### src/rtl/jt7759_dfetch_if.sv
// Sample-data bus of the uPD7759 fetch FIFO: ROM port, host write port and control read port.
// master: the fetch block; slave: the ROM/host/control side driving it.
interface jt7759_dfetch_if #(
    parameter int unsigned AW = 17
);
    logic          rd;
    logic [7:0]    dout;
    logic          dout_ok;
    logic          rom_cs;
    logic [AW-1:0] rom_addr;
    logic [7:0]    rom_data;
    logic          rom_ok;
    logic          cs;
    logic          wrn;
    logic [7:0]    din;
    logic          drqn;

    modport master (
        input  rd, rom_data, rom_ok, cs, wrn, din,
        output dout, dout_ok, rom_cs, rom_addr, drqn
    );

    modport slave (
        output rd, rom_data, rom_ok, cs, wrn, din,
        input  dout, dout_ok, rom_cs, rom_addr, drqn
    );
endinterface

### src/rtl/jt7759_dfetch.sv
// Sample-data fetch FIFO for the uPD7759: ROM prefetch (master) or host DRQ writes (slave).
// Optional sticky overflow flag enabled by defining JT7759_DFETCH_OVF_EN.
module jt7759_dfetch #(
    parameter int unsigned AW      = 17,
    parameter int unsigned DEPTH   = 4,
    parameter int unsigned DRQ_GAP = 31
) (
    input  logic                     clk,
    input  logic                     rstn,
    input  logic                     cen_ctl,
    input  logic                     mdn,
    input  logic                     flush,
    input  logic [AW-1:0]            flush_addr,
    input  logic                     busyn,
    output logic [$clog2(DEPTH):0]   level,
    output logic                     ovf,
    jt7759_dfetch_if.master          bus
);
    localparam int unsigned PW = $clog2(DEPTH);
    localparam int unsigned CW = PW + 1;
    localparam int unsigned GW = (DRQ_GAP > 0) ? $clog2(DRQ_GAP + 1) : 1;

    typedef enum logic { IDLE = 1'b0, REQ = 1'b1 } state_t;

    state_t        state, state_nx;
    logic [7:0]    mem [DEPTH];
    logic [PW-1:0] wr_ptr, rd_ptr;
    logic [GW-1:0] gap;
    logic          rd_l, wr_l, pend;
    logic          clr_c, full_c, empty_c, wr_act_c, wr_edge_c, rd_rise_c;
    logic          push_c, pop_c, store_c;

    assign full_c    = level == CW'(DEPTH);
    assign empty_c   = level == '0;
    assign clr_c     = flush | busyn;
    assign wr_act_c  = bus.cs & ~bus.wrn;
    assign wr_edge_c = wr_act_c & ~wr_l;
    assign rd_rise_c = bus.rd & ~rd_l;
    // a push into a full FIFO only lands if a pop frees the slot on the same edge
    assign store_c   = push_c & (~full_c | pop_c);

    always_ff @(posedge clk) begin
        if (!rstn) state <= IDLE;
        else       state <= state_nx;
    end

    // Fetch FSM plus push/pop decode; flush and idle force everything back to IDLE
    always_comb begin
        state_nx = state;
        push_c   = 1'b0;
        pop_c    = 1'b0;
        if (clr_c) begin
            state_nx = IDLE;
        end else begin
            pop_c  = bus.rd & (pend | rd_rise_c) & ~empty_c;
            push_c = mdn ? (state == REQ && bus.rom_ok) : wr_edge_c;
            case (state)
                IDLE:    if (!full_c && gap == '0 && !push_c) state_nx = REQ;
                REQ:     if (push_c) state_nx = IDLE;
                default: state_nx = IDLE;
            endcase
        end
    end

    always_ff @(posedge clk) begin
        if (rstn && store_c) mem[wr_ptr] <= mdn ? bus.rom_data : bus.din;
    end

    always_ff @(posedge clk) begin
        if (!rstn) begin
            wr_ptr       <= '0;
            rd_ptr       <= '0;
            level        <= '0;
            gap          <= '0;
            pend         <= 1'b0;
            rd_l         <= 1'b0;
            wr_l         <= 1'b0;
            bus.dout     <= 8'd0;
            bus.dout_ok  <= 1'b0;
            bus.rom_addr <= '0;
            bus.rom_cs   <= 1'b0;
            bus.drqn     <= 1'b1;
        end else begin
            rd_l       <= bus.rd;
            wr_l       <= wr_act_c;
            bus.rom_cs <= (state_nx == REQ) & mdn;
            bus.drqn   <= state_nx != REQ;

            if (flush)              bus.rom_addr <= flush_addr;
            else if (push_c && mdn) bus.rom_addr <= bus.rom_addr + AW'(1);

            if (clr_c) begin
                wr_ptr <= '0;
                rd_ptr <= '0;
                level  <= '0;
                pend   <= 1'b0;
            end else begin
                if (store_c) wr_ptr <= wr_ptr + PW'(1);
                if (pop_c)   rd_ptr <= rd_ptr + PW'(1);
                if (store_c && !pop_c)      level <= level + CW'(1);
                else if (pop_c && !store_c) level <= level - CW'(1);
                if (!bus.rd || pop_c) pend <= 1'b0;
                else if (rd_rise_c)   pend <= 1'b1;
            end

            if (pop_c) bus.dout <= mem[rd_ptr];
            if (!bus.rd)    bus.dout_ok <= 1'b0;
            else if (pop_c) bus.dout_ok <= 1'b1;

            // pacing: reload on every push, count down on control clock enables
            if (push_c)                     gap <= GW'(DRQ_GAP);
            else if (cen_ctl && gap != '0)  gap <= gap - GW'(1);
        end
    end

`ifdef JT7759_DFETCH_OVF_EN
    always_ff @(posedge clk) begin
        if (!rstn || flush)                          ovf <= 1'b0;
        else if (push_c && !mdn && full_c && !pop_c) ovf <= 1'b1;
    end
`else
    assign ovf = 1'b0;
`endif
endmodule

### src/flat_wrapper.sv
// flat-port wrapper written by rule: the top's interface ports become plain ports
module jt7759_dfetch_flat 
#(
    parameter int unsigned AW      = 17,
    parameter int unsigned DEPTH   = 4,
    parameter int unsigned DRQ_GAP = 31
)
  (clk, rstn, cen_ctl, mdn, flush, flush_addr, busyn, level, ovf, bus_rd, bus_rom_data, bus_rom_ok, bus_cs, bus_wrn, bus_din, bus_dout, bus_dout_ok, bus_rom_cs, bus_rom_addr, bus_drqn);
  jt7759_dfetch_if #(.AW(AW)) bus_i ();
  input  logic clk;
  input  logic rstn;
  input  logic cen_ctl;
  input  logic mdn;
  input  logic flush;
  input  logic [AW-1:0] flush_addr;
  input  logic busyn;
  output logic [$clog2(DEPTH):0] level;
  output logic ovf;
  input wire logic [$bits(bus_i.rd)-1:0] bus_rd;
  input wire logic [$bits(bus_i.rom_data)-1:0] bus_rom_data;
  input wire logic [$bits(bus_i.rom_ok)-1:0] bus_rom_ok;
  input wire logic [$bits(bus_i.cs)-1:0] bus_cs;
  input wire logic [$bits(bus_i.wrn)-1:0] bus_wrn;
  input wire logic [$bits(bus_i.din)-1:0] bus_din;
  output wire logic [$bits(bus_i.dout)-1:0] bus_dout;
  output wire logic [$bits(bus_i.dout_ok)-1:0] bus_dout_ok;
  output wire logic [$bits(bus_i.rom_cs)-1:0] bus_rom_cs;
  output wire logic [$bits(bus_i.rom_addr)-1:0] bus_rom_addr;
  output wire logic [$bits(bus_i.drqn)-1:0] bus_drqn;
  assign bus_i.rd = bus_rd;
  assign bus_i.rom_data = bus_rom_data;
  assign bus_i.rom_ok = bus_rom_ok;
  assign bus_i.cs = bus_cs;
  assign bus_i.wrn = bus_wrn;
  assign bus_i.din = bus_din;
  assign bus_dout = bus_i.dout;
  assign bus_dout_ok = bus_i.dout_ok;
  assign bus_rom_cs = bus_i.rom_cs;
  assign bus_rom_addr = bus_i.rom_addr;
  assign bus_drqn = bus_i.drqn;
  jt7759_dfetch #(.AW(AW), .DEPTH(DEPTH), .DRQ_GAP(DRQ_GAP)) u_core (.clk(clk), .rstn(rstn), .cen_ctl(cen_ctl), .mdn(mdn), .flush(flush), .flush_addr(flush_addr), .busyn(busyn), .level(level), .ovf(ovf), .bus(bus_i));
endmodule
### config.mk
export PLATFORM = asap7
export DESIGN_NAME = jt7759_dfetch_flat
export DESIGN_NICKNAME = d
export VERILOG_FILES = /design/src/rtl/jt7759_dfetch_if.sv /design/src/rtl/jt7759_dfetch.sv /design/src/flat_wrapper.sv
export SDC_FILE = /design/constraint.sdc
export NUM_CORES = 1
export LEC_CHECK = 0
export BUFFER_PORTS_ARGS = -buffer_cell BUFx3_ASAP7_75t_R
export CAP_MARGIN = 0
export CELL_PAD_IN_SITES_DETAIL_PLACEMENT = 0
export CELL_PAD_IN_SITES_GLOBAL_PLACEMENT = 2
export CORE_MARGIN = 1.2
export CORE_UTILIZATION = 33
export CORNER = TC
export CTS_CLUSTER_SIZE = 40
export DETAILED_ROUTE_END_ITERATION = 16
export GPL_ROUTABILITY_DRIVEN = 0
export GPL_TIMING_DRIVEN = 0
export PLACE_DENSITY_LB_ADDON = 0.2
export SLEW_MARGIN = 20
export SYNTH_ARGS = -nofsm -noshare
export SYNTH_HDL_FRONTEND = slang
export SYNTH_SLANG_ARGS = --single-unit
### constraint.sdc
# times in ps, capacitances in fF
create_clock -name clk -period 250 [get_ports clk]
set_input_delay 12.5 -clock clk [delete_from_list [all_inputs] [get_ports clk]]
set_output_delay 12.5 -clock clk [all_outputs]
set_load 1 [all_outputs]
### Word level (Yosys, flattened, before mapping)

Memories as Yosys holds them, arrays and structs flattened. A register that Yosys moved wholly into a read port is not among the register bits.
Cells that the tools add are included.

| word-level totals | value |
|---|---|
| flip-flop bits (word level) | 36 |
| bits in writable memories | 32 |
| bits of input ports | 43 |
| output and inout bits | 32 |
| word-level logic and storage cells | 78 |
| memories | 1 |

| operators by class | value |
|---|---|
| add/subtract/negate cells | 6 |
| equal/unequal tests | 1 |
| multiplexer cells | 16 |
| bitwise operators | 18 |
| reductions and logical operators | 24 |

Memory list:

| memory | depth | width | rd ports | clocked after memory_dff | wr ports | line | text |
|---|---|---|---|---|---|---|---|
| u_core.mem | 4 | 8 | 1 | 1 | 1 | jt7759_dfetch.sv:26 | `logic [7:0] mem [DEPTH];` |

Operators by type and width:

| operator | count |
|---|---|
| two-way mux 17 bit | 2 |
| adder 17 x 1 -> 17 bit (second input constant) | 1 |
| two-way mux 5 bit | 2 |
| logical AND 1 bit | 8 |
| two-way mux 1 bit | 8 |
| two-way mux 8 bit | 1 |
| NOT 1 bit | 8 |
| bitwise AND 1 bit | 7 |
| zero test 1 bit | 6 |
| two-way mux 3 bit | 2 |
| nonzero test 2 bit | 3 |
| zero test 5 bit | 1 |
| nonzero test 5 bit | 1 |
| subtractor 5 x 1 -> 5 bit (second input constant) | 1 |
| adder 2 x 1 -> 2 bit (second input constant) | 2 |
| adder 3 x 1 -> 3 bit (second input constant) | 1 |
| == test 3 bit (second input constant) | 1 |
| zero test 3 bit | 1 |
| OR 1 bit | 3 |
| OR reduction 3 bit | 1 |
| subtractor 3 x 1 -> 3 bit (second input constant) | 1 |
| one-hot mux 1 bit (2 select lines) | 1 |
| AND reduction 2 bit | 1 |
| OR reduction 2 bit | 1 |
| logical OR 1 bit | 1 |

### Logic depth before layout (Yosys ltp)

Gate-level depths: netlist (run 1).

| depth | value |
|---|---|
| depth after elaboration | 12 |
| mapped depth | 10 |
| gate-level depth less buffers | 6 |

### Least setup slack after synthesis (run 1)

OpenSTA, ideal clock, no wires.

| timing path | value |
|---|---|
| path type | flip-flop to flip-flop |
| start | reg u_core.state |
| end | mem u_core.mem[2][7] |
| library setup time | 17.7 ps |
| data arrival time | 269.2 ps |
| required time | 232.3 ps |
| setup slack | -36.9 ps |
| stages on the path, launching flop included | 9 |
| buffers on the path | 3 |
| clock period less this slack | 286.9 ps |
| cell sequence | DFFHQNx1 OR3x1 AO221x1 BUFx6f OR4x1 BUFx6f BUFx12f NAND2x1 OA21x2 |

| on the way | value |
|---|---|
| longest elaborated chain between the ends | 7 |

RTL lines:

| element | line | text |
|---|---|---|
| from (decl) | jt7759_dfetch.sv:25 | `state_t state, state_nx;` |
| from (signal assigned) | jt7759_dfetch.sv:44 | `else state <= state_nx;` |
| logical AND 1 bit | jt7759_dfetch.sv:56 | `push_c = mdn ? (state == REQ && bus.rom_ok) : wr_edge_c;` |
| two-way mux 1 bit | jt7759_dfetch.sv:56 |  |
| two-way mux 1 bit | jt7759_dfetch.sv:52 | `if (clr_c) begin` |
| bitwise AND 1 bit | jt7759_dfetch.sv:40 | `assign store_c = push_c & (~full_c \| pop_c);` |
| logical AND 1 bit | jt7759_dfetch.sv:66 | `if (rstn && store_c) mem[wr_ptr] <= mdn ? bus.rom_data : bus.din;` |
| two-way mux 1 bit (2 in a row) | jt7759_dfetch.sv:66 |  |
| to (decl) | jt7759_dfetch.sv:26 |  |

Every way passes these cells.

### Worst setup path in the final report (run 1)

| timing path | value |
|---|---|
| start | reg u_core.wr_l |
| end | mem u_core.mem[2][7] |

| on the way | value |
|---|---|
| longest elaborated chain between the ends | 8 |

RTL lines:

| element | line | text |
|---|---|---|
| from (decl) | jt7759_dfetch.sv:29 | `logic rd_l, wr_l, pend;` |
| from (signal assigned) | jt7759_dfetch.sv:85 | `wr_l <= wr_act_c;` |
| NOT 1 bit | jt7759_dfetch.sv:37 | `assign wr_edge_c = wr_act_c & ~wr_l;` |
| bitwise AND 1 bit | jt7759_dfetch.sv:37 |  |
| two-way mux 1 bit | jt7759_dfetch.sv:56 |  |
| two-way mux 1 bit | jt7759_dfetch.sv:52 |  |
| bitwise AND 1 bit | jt7759_dfetch.sv:40 |  |
| logical AND 1 bit | jt7759_dfetch.sv:66 |  |
| two-way mux 1 bit (2 in a row) | jt7759_dfetch.sv:66 |  |

Every way passes these cells.

==> results of run 1 <==
stage by stage:
stage	util	instances	power [mW]	hold WS, ps
after floorplan	-	451	0.555	14.4
after global placement	0.399	616	0.593	31.7
after detailed placement	0.399	616	0.593	31.8
after CTS	0.454	704	0.871	0.539
after global routing	0.465	712	0.897	0.392
final	0.465	712	0.871	3.63
layout by cell type, fill, tap and decap left out, types with 2 or more instances in the layout:
cell	instances
BUFx3	94
DFFHQNx1	76
INVx1	63
BUFx2	63
OA21x2	50
NAND2x1	39
OA211x2	31
OR3x1	25
AND2x2	20
NAND2x2	20
AO21x1	18
BUFx6f	13
AND3x1	13
OR4x1	10
BUFx4	10
BUFx12f	8
NOR2x1	7
OAI21x1	7
XNOR2x2	7
OR2x2	5
AND4x1	5
AO32x1	5
AOI21x1	3
OR2x6	2
AO221x1	2
AND5x1	2
OR5x1	2
NOR2x2	2
AOI211x1	2
NOR3x1	2
BUFx4f	2
INVx3	2
power groups by stage:
stage               sequential [mW]  clock, mW  combinational (mW)
floorplan                     0.430          0               0.125
global placement              0.432          0               0.161
detailed placement            0.432          0               0.162
CTS                           0.416      0.272               0.182
global route                  0.419      0.284               0.194
finish                        0.418      0.269               0.184
sequential cells by signal (all words and copies together) (netlist names):
name / flops
u_core.pend: 1
u_core.wr_l: 1
u_core.bus.drqn: 1
u_core.bus.rom_cs: 1
u_core.gap: 5
u_core.bus.dout: 8
u_core.level: 3
u_core.rd_l: 1
u_core.bus.dout_ok: 1
u_core.rd_ptr: 2
u_core.mem: 32
u_core.state: 1
u_core.bus.rom_addr: 17
u_core.wr_ptr: 2
routing by layer:
metal / track usage / vias to the layer above / part of all wire
M1: - / 1841 / -
M2: 0.166 / 2440 / 0.44
M3: 0.129 / 203 / 0.46
M4: 0.0183 / 51 / 0.060
M5: 0.0275 / 0 / 0.039
M6: 0 / 0 / 0
M7: 0 / - / 0
cells by family (layout without fill, tap and decap cells):
logic type / Yosys count / in the layout / share of synthesized area
AO/OA/AOI/OAI: 121 / 121 / 0.235
XOR/XNOR: 7 / 7 / 0.0200
buffers and inverters: 91 / 258 / 0.0988
flip-flops: 76 / 76 / 0.394
other: 1 / 1 / 0.000778
AND/OR/NAND/NOR: 155 / 155 / 0.251
how the worst min path moves through the flow:
stage | from | endpoint | cells past startpoint
after floorplan | bus_cs | u_core.wr_l | 1
after global placement | bus_cs | u_core.wr_l | 2
after detailed placement | bus_cs | u_core.wr_l | 2
after CTS | rstn | u_core.rd_l | 3
after global routing | rstn | u_core.rd_l | 3
final | rstn | u_core.rd_l | 3
repair_timing:
| item | 4_1_cts | 5_1_grt |
|---|---|---|
| setup buffers | 25 | 5 |
| resized for setup | 16 | 21 |
| hold endpoints to repair | 54 | 3 |
| pin swaps | 17 | 10 |
| cloned | 1 | 0 |
| endpoints found under the setup margin | 47 | 53 |
| hold buffers | 46 | 3 |
final cells by class:
class	count	share of cell area
Clock inverter	2	0.00190
Tap cell	94	0.0358
Inverter	64	0.0368
Tie cell	1	0.000571
Sequential cell	76	0.290
Clock buffer	14	0.0238
Multi-Input combinational cell	283	0.391
Timing Repair Buffer	151	0.178
Buffer	27	0.0427
critical path, delay by kind of cell (launching register included):
family / cells / cell delay (ps)
simple gates: 3 / 84
buf+inv: 4 / 72
compound gates: 2 / 59
flops: 1 / 52
==> impl_metrics.py, run 1 <==
metrics = {
    "status": {
        "status": "complete, but fails checks",
        "violations": "setup timing",
    },
    "power": {
        "intPower_mw": 0.649,
        "combPwrFrac": 0.212,
        "p_switching_mw": 0.222,
        "clock_power_share": 0.309,
        "vdd_ir_drop_max_v": 0.00300,
        "p_leak_nw": 84.0,
        "seqPwrFrac": 0.479,
        "power.density_nw_per_um2": 11400,
        "sw_frac_of_total": 0.254,
    },
    "synth": {
        "yosys-top-cells-area": "DFFHQNx1, NAND2x1, OA21x2",
        "synth_common_cells": "DFFHQNx1, INVx1, NAND2x1",
        "synth.distinct_cells": 32,
        "synthFlopType": "DFFHQNx1",
        "yosysMostFrequentCell": "DFFHQNx1",
        "yosys.area.top_type": "DFFHQNx1",
        "syn_inst": 451,
        "synth_top_cell_area_share": 0.394,
        "avgSynthCellArea_um2": 0.125,
        "synth-seq-area-share": 0.394,
        "async_reset_ff_frac": 0,
        "ys_seq_elements": 76,
        "syn_area_um2": 56.2,
        "ys.warnings.count": 1,
        "synthesis.nets": 494,
    },
    "routing": {
        "m2_length_um": 608,
        "drtIter0Drc": 84,
        "routed-wl-m3_um": 629,
        "firstDrtPassIters": 3,
        "wl_per_cell_um": 1.93,
        "wl_m4_um": 83,
        "drtAntennaViolNets": 0,
        "vias_per_cell": 6.37,
        "drc_errors": 0,
        "vias": 4535,
        "routed_wl_mm": 1.37,
    },
    "timing": {
        "fin_tns_setup_ps": -1010,
        "drv_slew": 0,
        "setup_viol": 40,
        "tightest_slew_ps": 88.3,
        "finClkSkew_ps": 3.89,
        "finalCritPeriodShare": 1.13,
        "hold_viol": 0,
        "max_freq_mhz": 3530,
        "layout_setup_ws_ps": -33.4,
        "period_needed_ps": 283,
        "maxSlewHeadroom": 0.724,
        "rsz0062_at_grt": "yes",
    },
    "floorplan": {
        "placement_rows": 47,
        "io_pins": 75,
        "die_h_um": 15.5,
        "die-area_um2": 239,
        "die_width_um": 15.5,
        "initial_core_util": 0.342,
        "coreArea_um2": 164,
    },
    "global_routing": {
        "grt_usage": 0.0699,
        "grt_overflow": 0,
        "grt_max_degree": 13,
        "grt_pass1_wl_mm": 2.10,
        "grt_pass1_vias": 4144,
    },
    "setup_path": {
        "reg2reg_depth": 9,
        "criticalPathCategory": "reg2reg",
        "r2r_slack_ps": -33,
        "cp-end-kind": "flop",
        "path_cells": "INVx1 -> OR4x1 -> AO221x1 -> BUFx6f -> OR4x1 -> BUFx6f -> BUFx12f -> NAND2x2 -> OA21x2",
        "r2r_end": "u_core.mem[2][7]",
        "r2r_start": "u_core.wr_l",
        "critPathArrivalTime_ps": 336,
        "crit_required_ps": 302,
        "cp-start-kind": "flop",
        "crit_fanout": 8,
        "critPathSlowestCell": "DFFHQNx1",
        "crit_start": "u_core.wr_l",
        "crit_path_max_incr_delay_ps": 52,
        "crit_path_end": "u_core.mem[2][7]",
    },
    "cts": {
        "cts.sinks": 76,
        "clockRootBuffer": "BUFx4",
        "clk_path_buf_depth": 2,
        "htree_levels": 3,
        "clk_latency_ps": 64,
        "cts_buffers": 9,
        "clk_pin_slew_ps": 23,
        "cts_tree": "done",
    },
    "cells_and_area": {
        "multi_input_area_um2": 29.9,
        "n_fill_cell": 859,
        "drive_gt1_frac": 0.540,
        "area_growth_pct": 36.2,
        "fin_nets": 656,
        "diodes": 0,
        "regArea_um2": 22.2,
        "final_area_um2": 76.5,
    },
    "placement": {
        "placed_cell_area_um2": 65.7,
        "dpl.hpwl_um": 966,
        "post-place-ws_ps": -60.1,
        "io_buffers": 71,
    },
    "flow_run": {
        "maxCapViolations": 0,
    },
    "hold_path": {
        "hp-class": "in2reg",
    },
}
(Power assumes the default switching activity.)
==> inputs of run 2 (changes only) <==
--- a/config.mk
+++ b/config.mk
@@ -9,6 +9,7 @@
 export CAP_MARGIN = 0
 export CELL_PAD_IN_SITES_DETAIL_PLACEMENT = 0
 export CELL_PAD_IN_SITES_GLOBAL_PLACEMENT = 2
+export CORE_ASPECT_RATIO = 0.9
 export CORE_MARGIN = 1.2
 export CORE_UTILIZATION = 33
 export CORNER = TC
==> run 2 against run 1 <==
Against the previous run: the run still ends with setup timing unresolved; non-clock buffer count grew 6; sequential power hardly changed; count of clock-buffer cells in the layout did not move; fmax rose by 1.3%; combinational power hardly changed; largest power group unchanged.
==> impl_metrics.py, run 2 (same netlist as run 1, synthesis figures left out) <==
metrics = {
    "status": {
        "status": "complete, but fails checks",
        "violations": "setup timing",
    },
    "power": {
        "power_mw": 0.829,
        "power.density_nw_per_um2": 10700,
        "p_leak_nw": 85.6,
        "vdd_ir_drop_max_v": 0.00239,
    },
    "routing": {
        "firstDrtPassIters": 4,
        "drc_errors": 0,
        "routed_wl_mm": 1.38,
        "drtIter0Drc": 63,
        "drtAntennaViolNets": 0,
        "vias_per_cell": 6.42,
        "wl_per_cell_um": 1.94,
        "vias": 4576,
    },
    "setup_path": {
        "criticalPathCategory": "reg2reg",
        "path_cells": "INVx1 -> OR4x1 -> AO221x2 -> OR4x1 -> BUFx6f -> BUFx6f -> NAND2x1 -> OA21x2",
        "cp-start-kind": "flop",
        "crit_fanout": 5,
        "critPathSlowestCell": "DFFHQNx1",
        "cp-end-kind": "flop",
        "crit_required_ps": 302,
        "r2r_slack_ps": -30,
        "critPathArrivalTime_ps": 331,
        "crit_path_max_incr_delay_ps": 53,
    },
    "timing": {
        "max_freq_mhz": 3580,
        "fin_hold_ws_ps": 4.14,
        "hold_viol": 0,
        "finalCritPeriodShare": 1.12,
        "rsz0062_at_grt": "yes",
        "setup_viol": 42,
        "finClkSkew_ps": 4.46,
        "tightest_slew_ps": 85.5,
        "period_needed_ps": 280,
        "drv_slew": 0,
        "maxSlewHeadroom": 0.733,
        "layout_setup_ws_ps": -29.7,
    },
    "hold_path": {
        "hp-class": "in2reg",
    },
    "global_routing": {
        "grt_overflow": 0,
        "grt_pass1_vias": 4294,
        "grt_max_degree": 12,
        "grt_pass1_wl_mm": 2.10,
        "grt_usage": 0.0709,
    },
    "cells_and_area": {
        "final_util": 0.465,
        "reg.largest.list": "u_core.mem x32, u_core.bus.rom_addr x17, u_core.bus.dout x8",
        "regArea_um2": 22.2,
        "area_growth_pct": 37.3,
        "layout_common_cells": "BUFx3, DFFHQNx1, INVx1, BUFx2, OA21x2",
        "largest_reg_flops": 32,
        "final_area_um2": 77.2,
        "diodes": 0,
        "drive_gt1_frac": 0.562,
        "layout_commonest_cell": "BUFx3",
        "multi_input_area_um2": 30.6,
        "fin_nets": 662,
        "top_register": "u_core.mem",
        "n_fill_cell": 893,
    },
    "cts": {
        "clk_latency_ps": 64,
        "clk_pin_slew_ps": 25,
        "cts.sinks": 76,
        "cts_tree": "done",
        "cts_buffers": 9,
        "clockRootBuffer": "BUFx4",
        "clk_path_buf_depth": 2,
        "htree_levels": 3,
    },
    "placement": {
        "placed_cell_area_um2": 65.6,
        "dpl.hpwl_um": 981,
        "io_buffers": 71,
    },
    "floorplan": {
        "placement_rows": 45,
        "io_pins": 75,
        "die_width_um": 16.2,
        "die-area_um2": 239,
        "die_h_um": 14.8,
        "initial_core_util": 0.339,
        "coreArea_um2": 166,
    },
    "flow_run": {
        "maxCapViolations": 0,
    },
}
run 2: cell types whose count changed in the layout (fill, tap and decap cells not counted), sizes merged:
cell,before,now
BUF,192,198
INV,66,65
run 2: what timing repair did:
action | CTS | global route
pin swaps | 18 | 23
hold buffers | 45 | 3
setup buffers | 25 | 10
cloned | 4 | 1
setup endpoints to repair | 45 | 51
resized for setup | 20 | 34
hold endpoints to repair | 52 | 6
run 2: layout make-up:
cell class,count,area share
multi-input combinational,283,0.396
sequential,76,0.287
timing repair buffer,158,0.183
buffer,26,0.0423
inverter,64,0.0365
tap,90,0.0340
clock buffer,14,0.0189
clock inverter,1,0.000944
tie,1,0.000567
run 2: per-stage QoR:
step	instances	setup slack (ps)	setup TNS [ps]
global placement	612	-49.5	-1252
detailed placement	612	-51.6	-1299
finish	713	-29.7	-837
floorplan	451	-33.1	-654
global route	713	-35.4	-1082
CTS	701	-35.7	-1094
run 2: final timing paths:
check              startpoint                      to  cells past startpoint
min reg2reg  u_core.mem[2][5]        u_core.mem[2][5]                      2
max reg2reg       u_core.wr_l        u_core.mem[2][5]                      8
min             flush_addr[6]  u_core.bus.rom_addr[6]                      4
max               u_core.wr_l        u_core.mem[2][5]                      8
run 2: where the power goes:
| group | leakage [nW] | switching (mW) | internal, mW |
|---|---|---|---|
| combinational | 67.2 | 0.0684 | 0.117 |
| sequential | 16.7 | 0.0246 | 0.395 |
| clock | 1.80 | 0.122 | 0.102 |
run 2: routing by layer:
layer	wire, um	vias up	global-route usage
M1	-	1852	-
M2	626	2472	0.169
M3	619	202	0.132
M4	81	50	0.0176
M5	53	0	0.0279
M6	0	0	0
M7	0	-	0
run 2: worst max-delay path, delay by kind of cell, from the launching register on:
kind,cells,cell delay [ps]
flip-flops,1,53
AND/OR/NAND/NOR,3,91
AO/OA/AOI/OAI,2,67
buffers and inverters,3,53
==> inputs of run 3 (changes only) <==
--- a/config.mk
+++ b/config.mk
@@ -9,14 +9,13 @@
 export CAP_MARGIN = 0
 export CELL_PAD_IN_SITES_DETAIL_PLACEMENT = 0
 export CELL_PAD_IN_SITES_GLOBAL_PLACEMENT = 2
-export CORE_ASPECT_RATIO = 0.9
+export CORE_ASPECT_RATIO = 2
 export CORE_MARGIN = 1.2
 export CORE_UTILIZATION = 33
 export CORNER = TC
 export CTS_CLUSTER_SIZE = 40
 export DETAILED_ROUTE_END_ITERATION = 16
 export GPL_ROUTABILITY_DRIVEN = 0
-export GPL_TIMING_DRIVEN = 0
 export PLACE_DENSITY_LB_ADDON = 0.2
 export SLEW_MARGIN = 20
 export SYNTH_ARGS = -nofsm -noshare
==> run 3 against run 2 <==
Against the previous run: the run still ends with setup timing unresolved; fmax increased by 5.1%; flip-flop and latch count unchanged; clock skew decreased by 0.15 ps; combinational power about the same; largest power group unchanged.
==> impl_metrics.py, run 3 (same netlist as run 1, synthesis figures left out) <==
metrics = {
    "power": {
        "p_leak_nw": 76.8,
        "vdd_ir_drop_max_v": 0.00254,
        "power_mw": 0.840,
        "power.density_nw_per_um2": 11100,
    },
    "timing": {
        "fin_tns_setup_ps": -375,
        "hold_viol": 0,
        "finalCritPeriodShare": 1.06,
        "rsz0062_at_grt": "yes",
        "tightest_slew_ps": 68.4,
        "period_needed_ps": 266,
        "setup_viol": 40,
        "drv_slew": 0,
        "finClkSkew_ps": 4.31,
        "maxSlewHeadroom": 0.786,
        "layout_setup_ws_ps": -16.0,
        "max_freq_mhz": 3760,
    },
    "cts": {
        "clk_latency_ps": 64,
        "clockRootBuffer": "BUFx4",
        "clk_path_buf_depth": 2,
        "htree_levels": 3,
        "clk_pin_slew_ps": 25,
        "cts_buffers": 9,
        "cts.sinks": 76,
        "cts_tree": "done",
    },
    "floorplan": {
        "die_h_um": 20.9,
        "die-area_um2": 243,
        "die_width_um": 11.6,
        "placement_rows": 67,
        "io_pins": 75,
        "coreArea_um2": 166,
        "initial_core_util": 0.338,
    },
    "setup_path": {
        "cpMostUsedCell": "OR3x1",
        "r2r_slack_ps": -16,
        "path_cells": "OR5x1 -> OR3x1 -> BUFx3 -> OR3x1 -> XNOR2x2 -> OA21x2",
        "critical_path.top_delay_family": "simple AND/OR/NAND/NOR gates",
        "crit_fanout": 3,
        "cp-start-kind": "flop",
        "crit_path_max_incr_delay_ps": 56,
        "crit_required_ps": 302,
        "critPathArrivalTime_ps": 318,
        "cp_num_buf_inv": 1,
        "r2r_end": "u_core.bus.rom_addr[11]",
        "crit_start": "u_core.bus.rom_addr[4]",
        "critPathSlowestCell": "DFFHQNx1",
        "reg2reg_depth": 6,
        "r2r_start": "u_core.bus.rom_addr[4]",
        "criticalPathCategory": "reg2reg",
        "crit_path_end": "u_core.bus.rom_addr[11]",
        "cp-end-kind": "flop",
        "cp_num_cells": 6,
    },
    "cells_and_area": {
        "layout_common_cells": "BUFx3, DFFHQNx1, INVx1, NAND2x1, OA21x2",
        "area_growth_pct": 34.8,
        "layout_commonest_cell": "BUFx3",
        "fin_nets": 659,
        "largest_reg_flops": 32,
        "top_register": "u_core.mem",
        "drive_gt1_frac": 0.530,
        "final_cells": 755,
        "final_util": 0.456,
        "diodes": 0,
        "n_fill_cell": 894,
        "reg.largest.list": "u_core.mem x32, u_core.bus.rom_addr x17, u_core.bus.dout x8",
    },
    "global_routing": {
        "grt_max_degree": 35,
        "grt_overflow": 0,
        "grt_usage": 0.0690,
        "grt_pass1_vias": 4475,
        "grt_pass1_wl_mm": 2.12,
    },
    "routing": {
        "wl_per_cell_um": 1.80,
        "m2_length_um": 473,
        "drc_errors": 0,
        "drtAntennaViolNets": 0,
        "routed-wl-m3_um": 753,
        "wl_m4_um": 65,
        "routed_wl_mm": 1.36,
        "vias_per_cell": 5.91,
        "firstDrtPassIters": 4,
        "drtIter0Drc": 95,
        "top_layer_used": "M5",
        "vias": 4465,
    },
    "status": {
        "violations": "setup timing",
        "status": "complete, but fails checks",
    },
    "placement": {
        "dpl.hpwl_mm": 1.03,
        "io_buffers": 73,
        "dp_cells": 685,
    },
    "flow_run": {
        "maxCapViolations": 0,
    },
    "hold_path": {
        "hp-class": "in2reg",
    },
}
==> run 3: final cells by class <==
class / count / area [um^2] / area share
well taps: 134 / 3.91 / 0.0516
flip-flops and latches: 76 / 22.2 / 0.293
multi-input cells: 283 / 29.4 / 0.388
repair buffers: 181 / 15.8 / 0.208
clock buffers: 13 / 1.43 / 0.0189
tie cells: 1 / 0.0437 / 0.000577
clock inverters: 3 / 0.219 / 0.00289
inverters: 64 / 2.80 / 0.0370
==> run 3: metrics by stage <==
stage / setup WS, ps / instance area, um^2 / hold WS, ps
finish: -16.0 / 75.8 / 2.76
global route: -23.5 / 75.8 / 1.65
CTS: -18.9 / 74.3 / 0.164
detailed placement: -20.1 / 69.0 / 32.7
global placement: -16.4 / 69.0 / 32.8
floorplan: -33.1 / 56.7 / 14.4
==> run 3: worst min-delay path, stage by stage <==
cell and delay [ps]:
BUFx2 15, BUFx3 16, NAND2x1 8, AO32x1 22, AOI21x1 10
==> run 3: routing by layer <==
metal  vias up  GRT usage
M7           -          0
M2        2384      0.124
M5           0     0.0334
M6           0          0
M3         181      0.159
M1        1847          -
M4          53     0.0153
==> run 3: worst min path at each step <==
stage	slack [ps]	to	from	cells after the start
after floorplan	14	u_core.wr_l	bus_cs	1
after global placement	33	u_core.wr_l	bus_cs	2
after detailed placement	33	u_core.wr_l	bus_cs	2
after CTS	0.2	u_core.bus.rom_addr[16]	flush_addr[16]	5
after global routing	2	u_core.bus.rom_addr[10]	flush_addr[10]	4
final	3	u_core.bus.rom_addr[16]	flush_addr[16]	5
==> run 3: timing repair <==
item	CTS	global route
resized for setup	5	15
cloned	0	1
hold endpoints to repair	59	2
setup buffers	2	4
hold buffers	45	2
pin swaps	17	14
setup endpoints to repair	42	44
==> run 3: where the power goes <==
| group | switching [mW] | total, mW | internal (mW) |
|---|---|---|---|
| Sequential | 0.0225 | 0.417 | 0.395 |
| Clock | 0.129 | 0.234 | 0.105 |
| Combinational | 0.0697 | 0.189 | 0.120 |
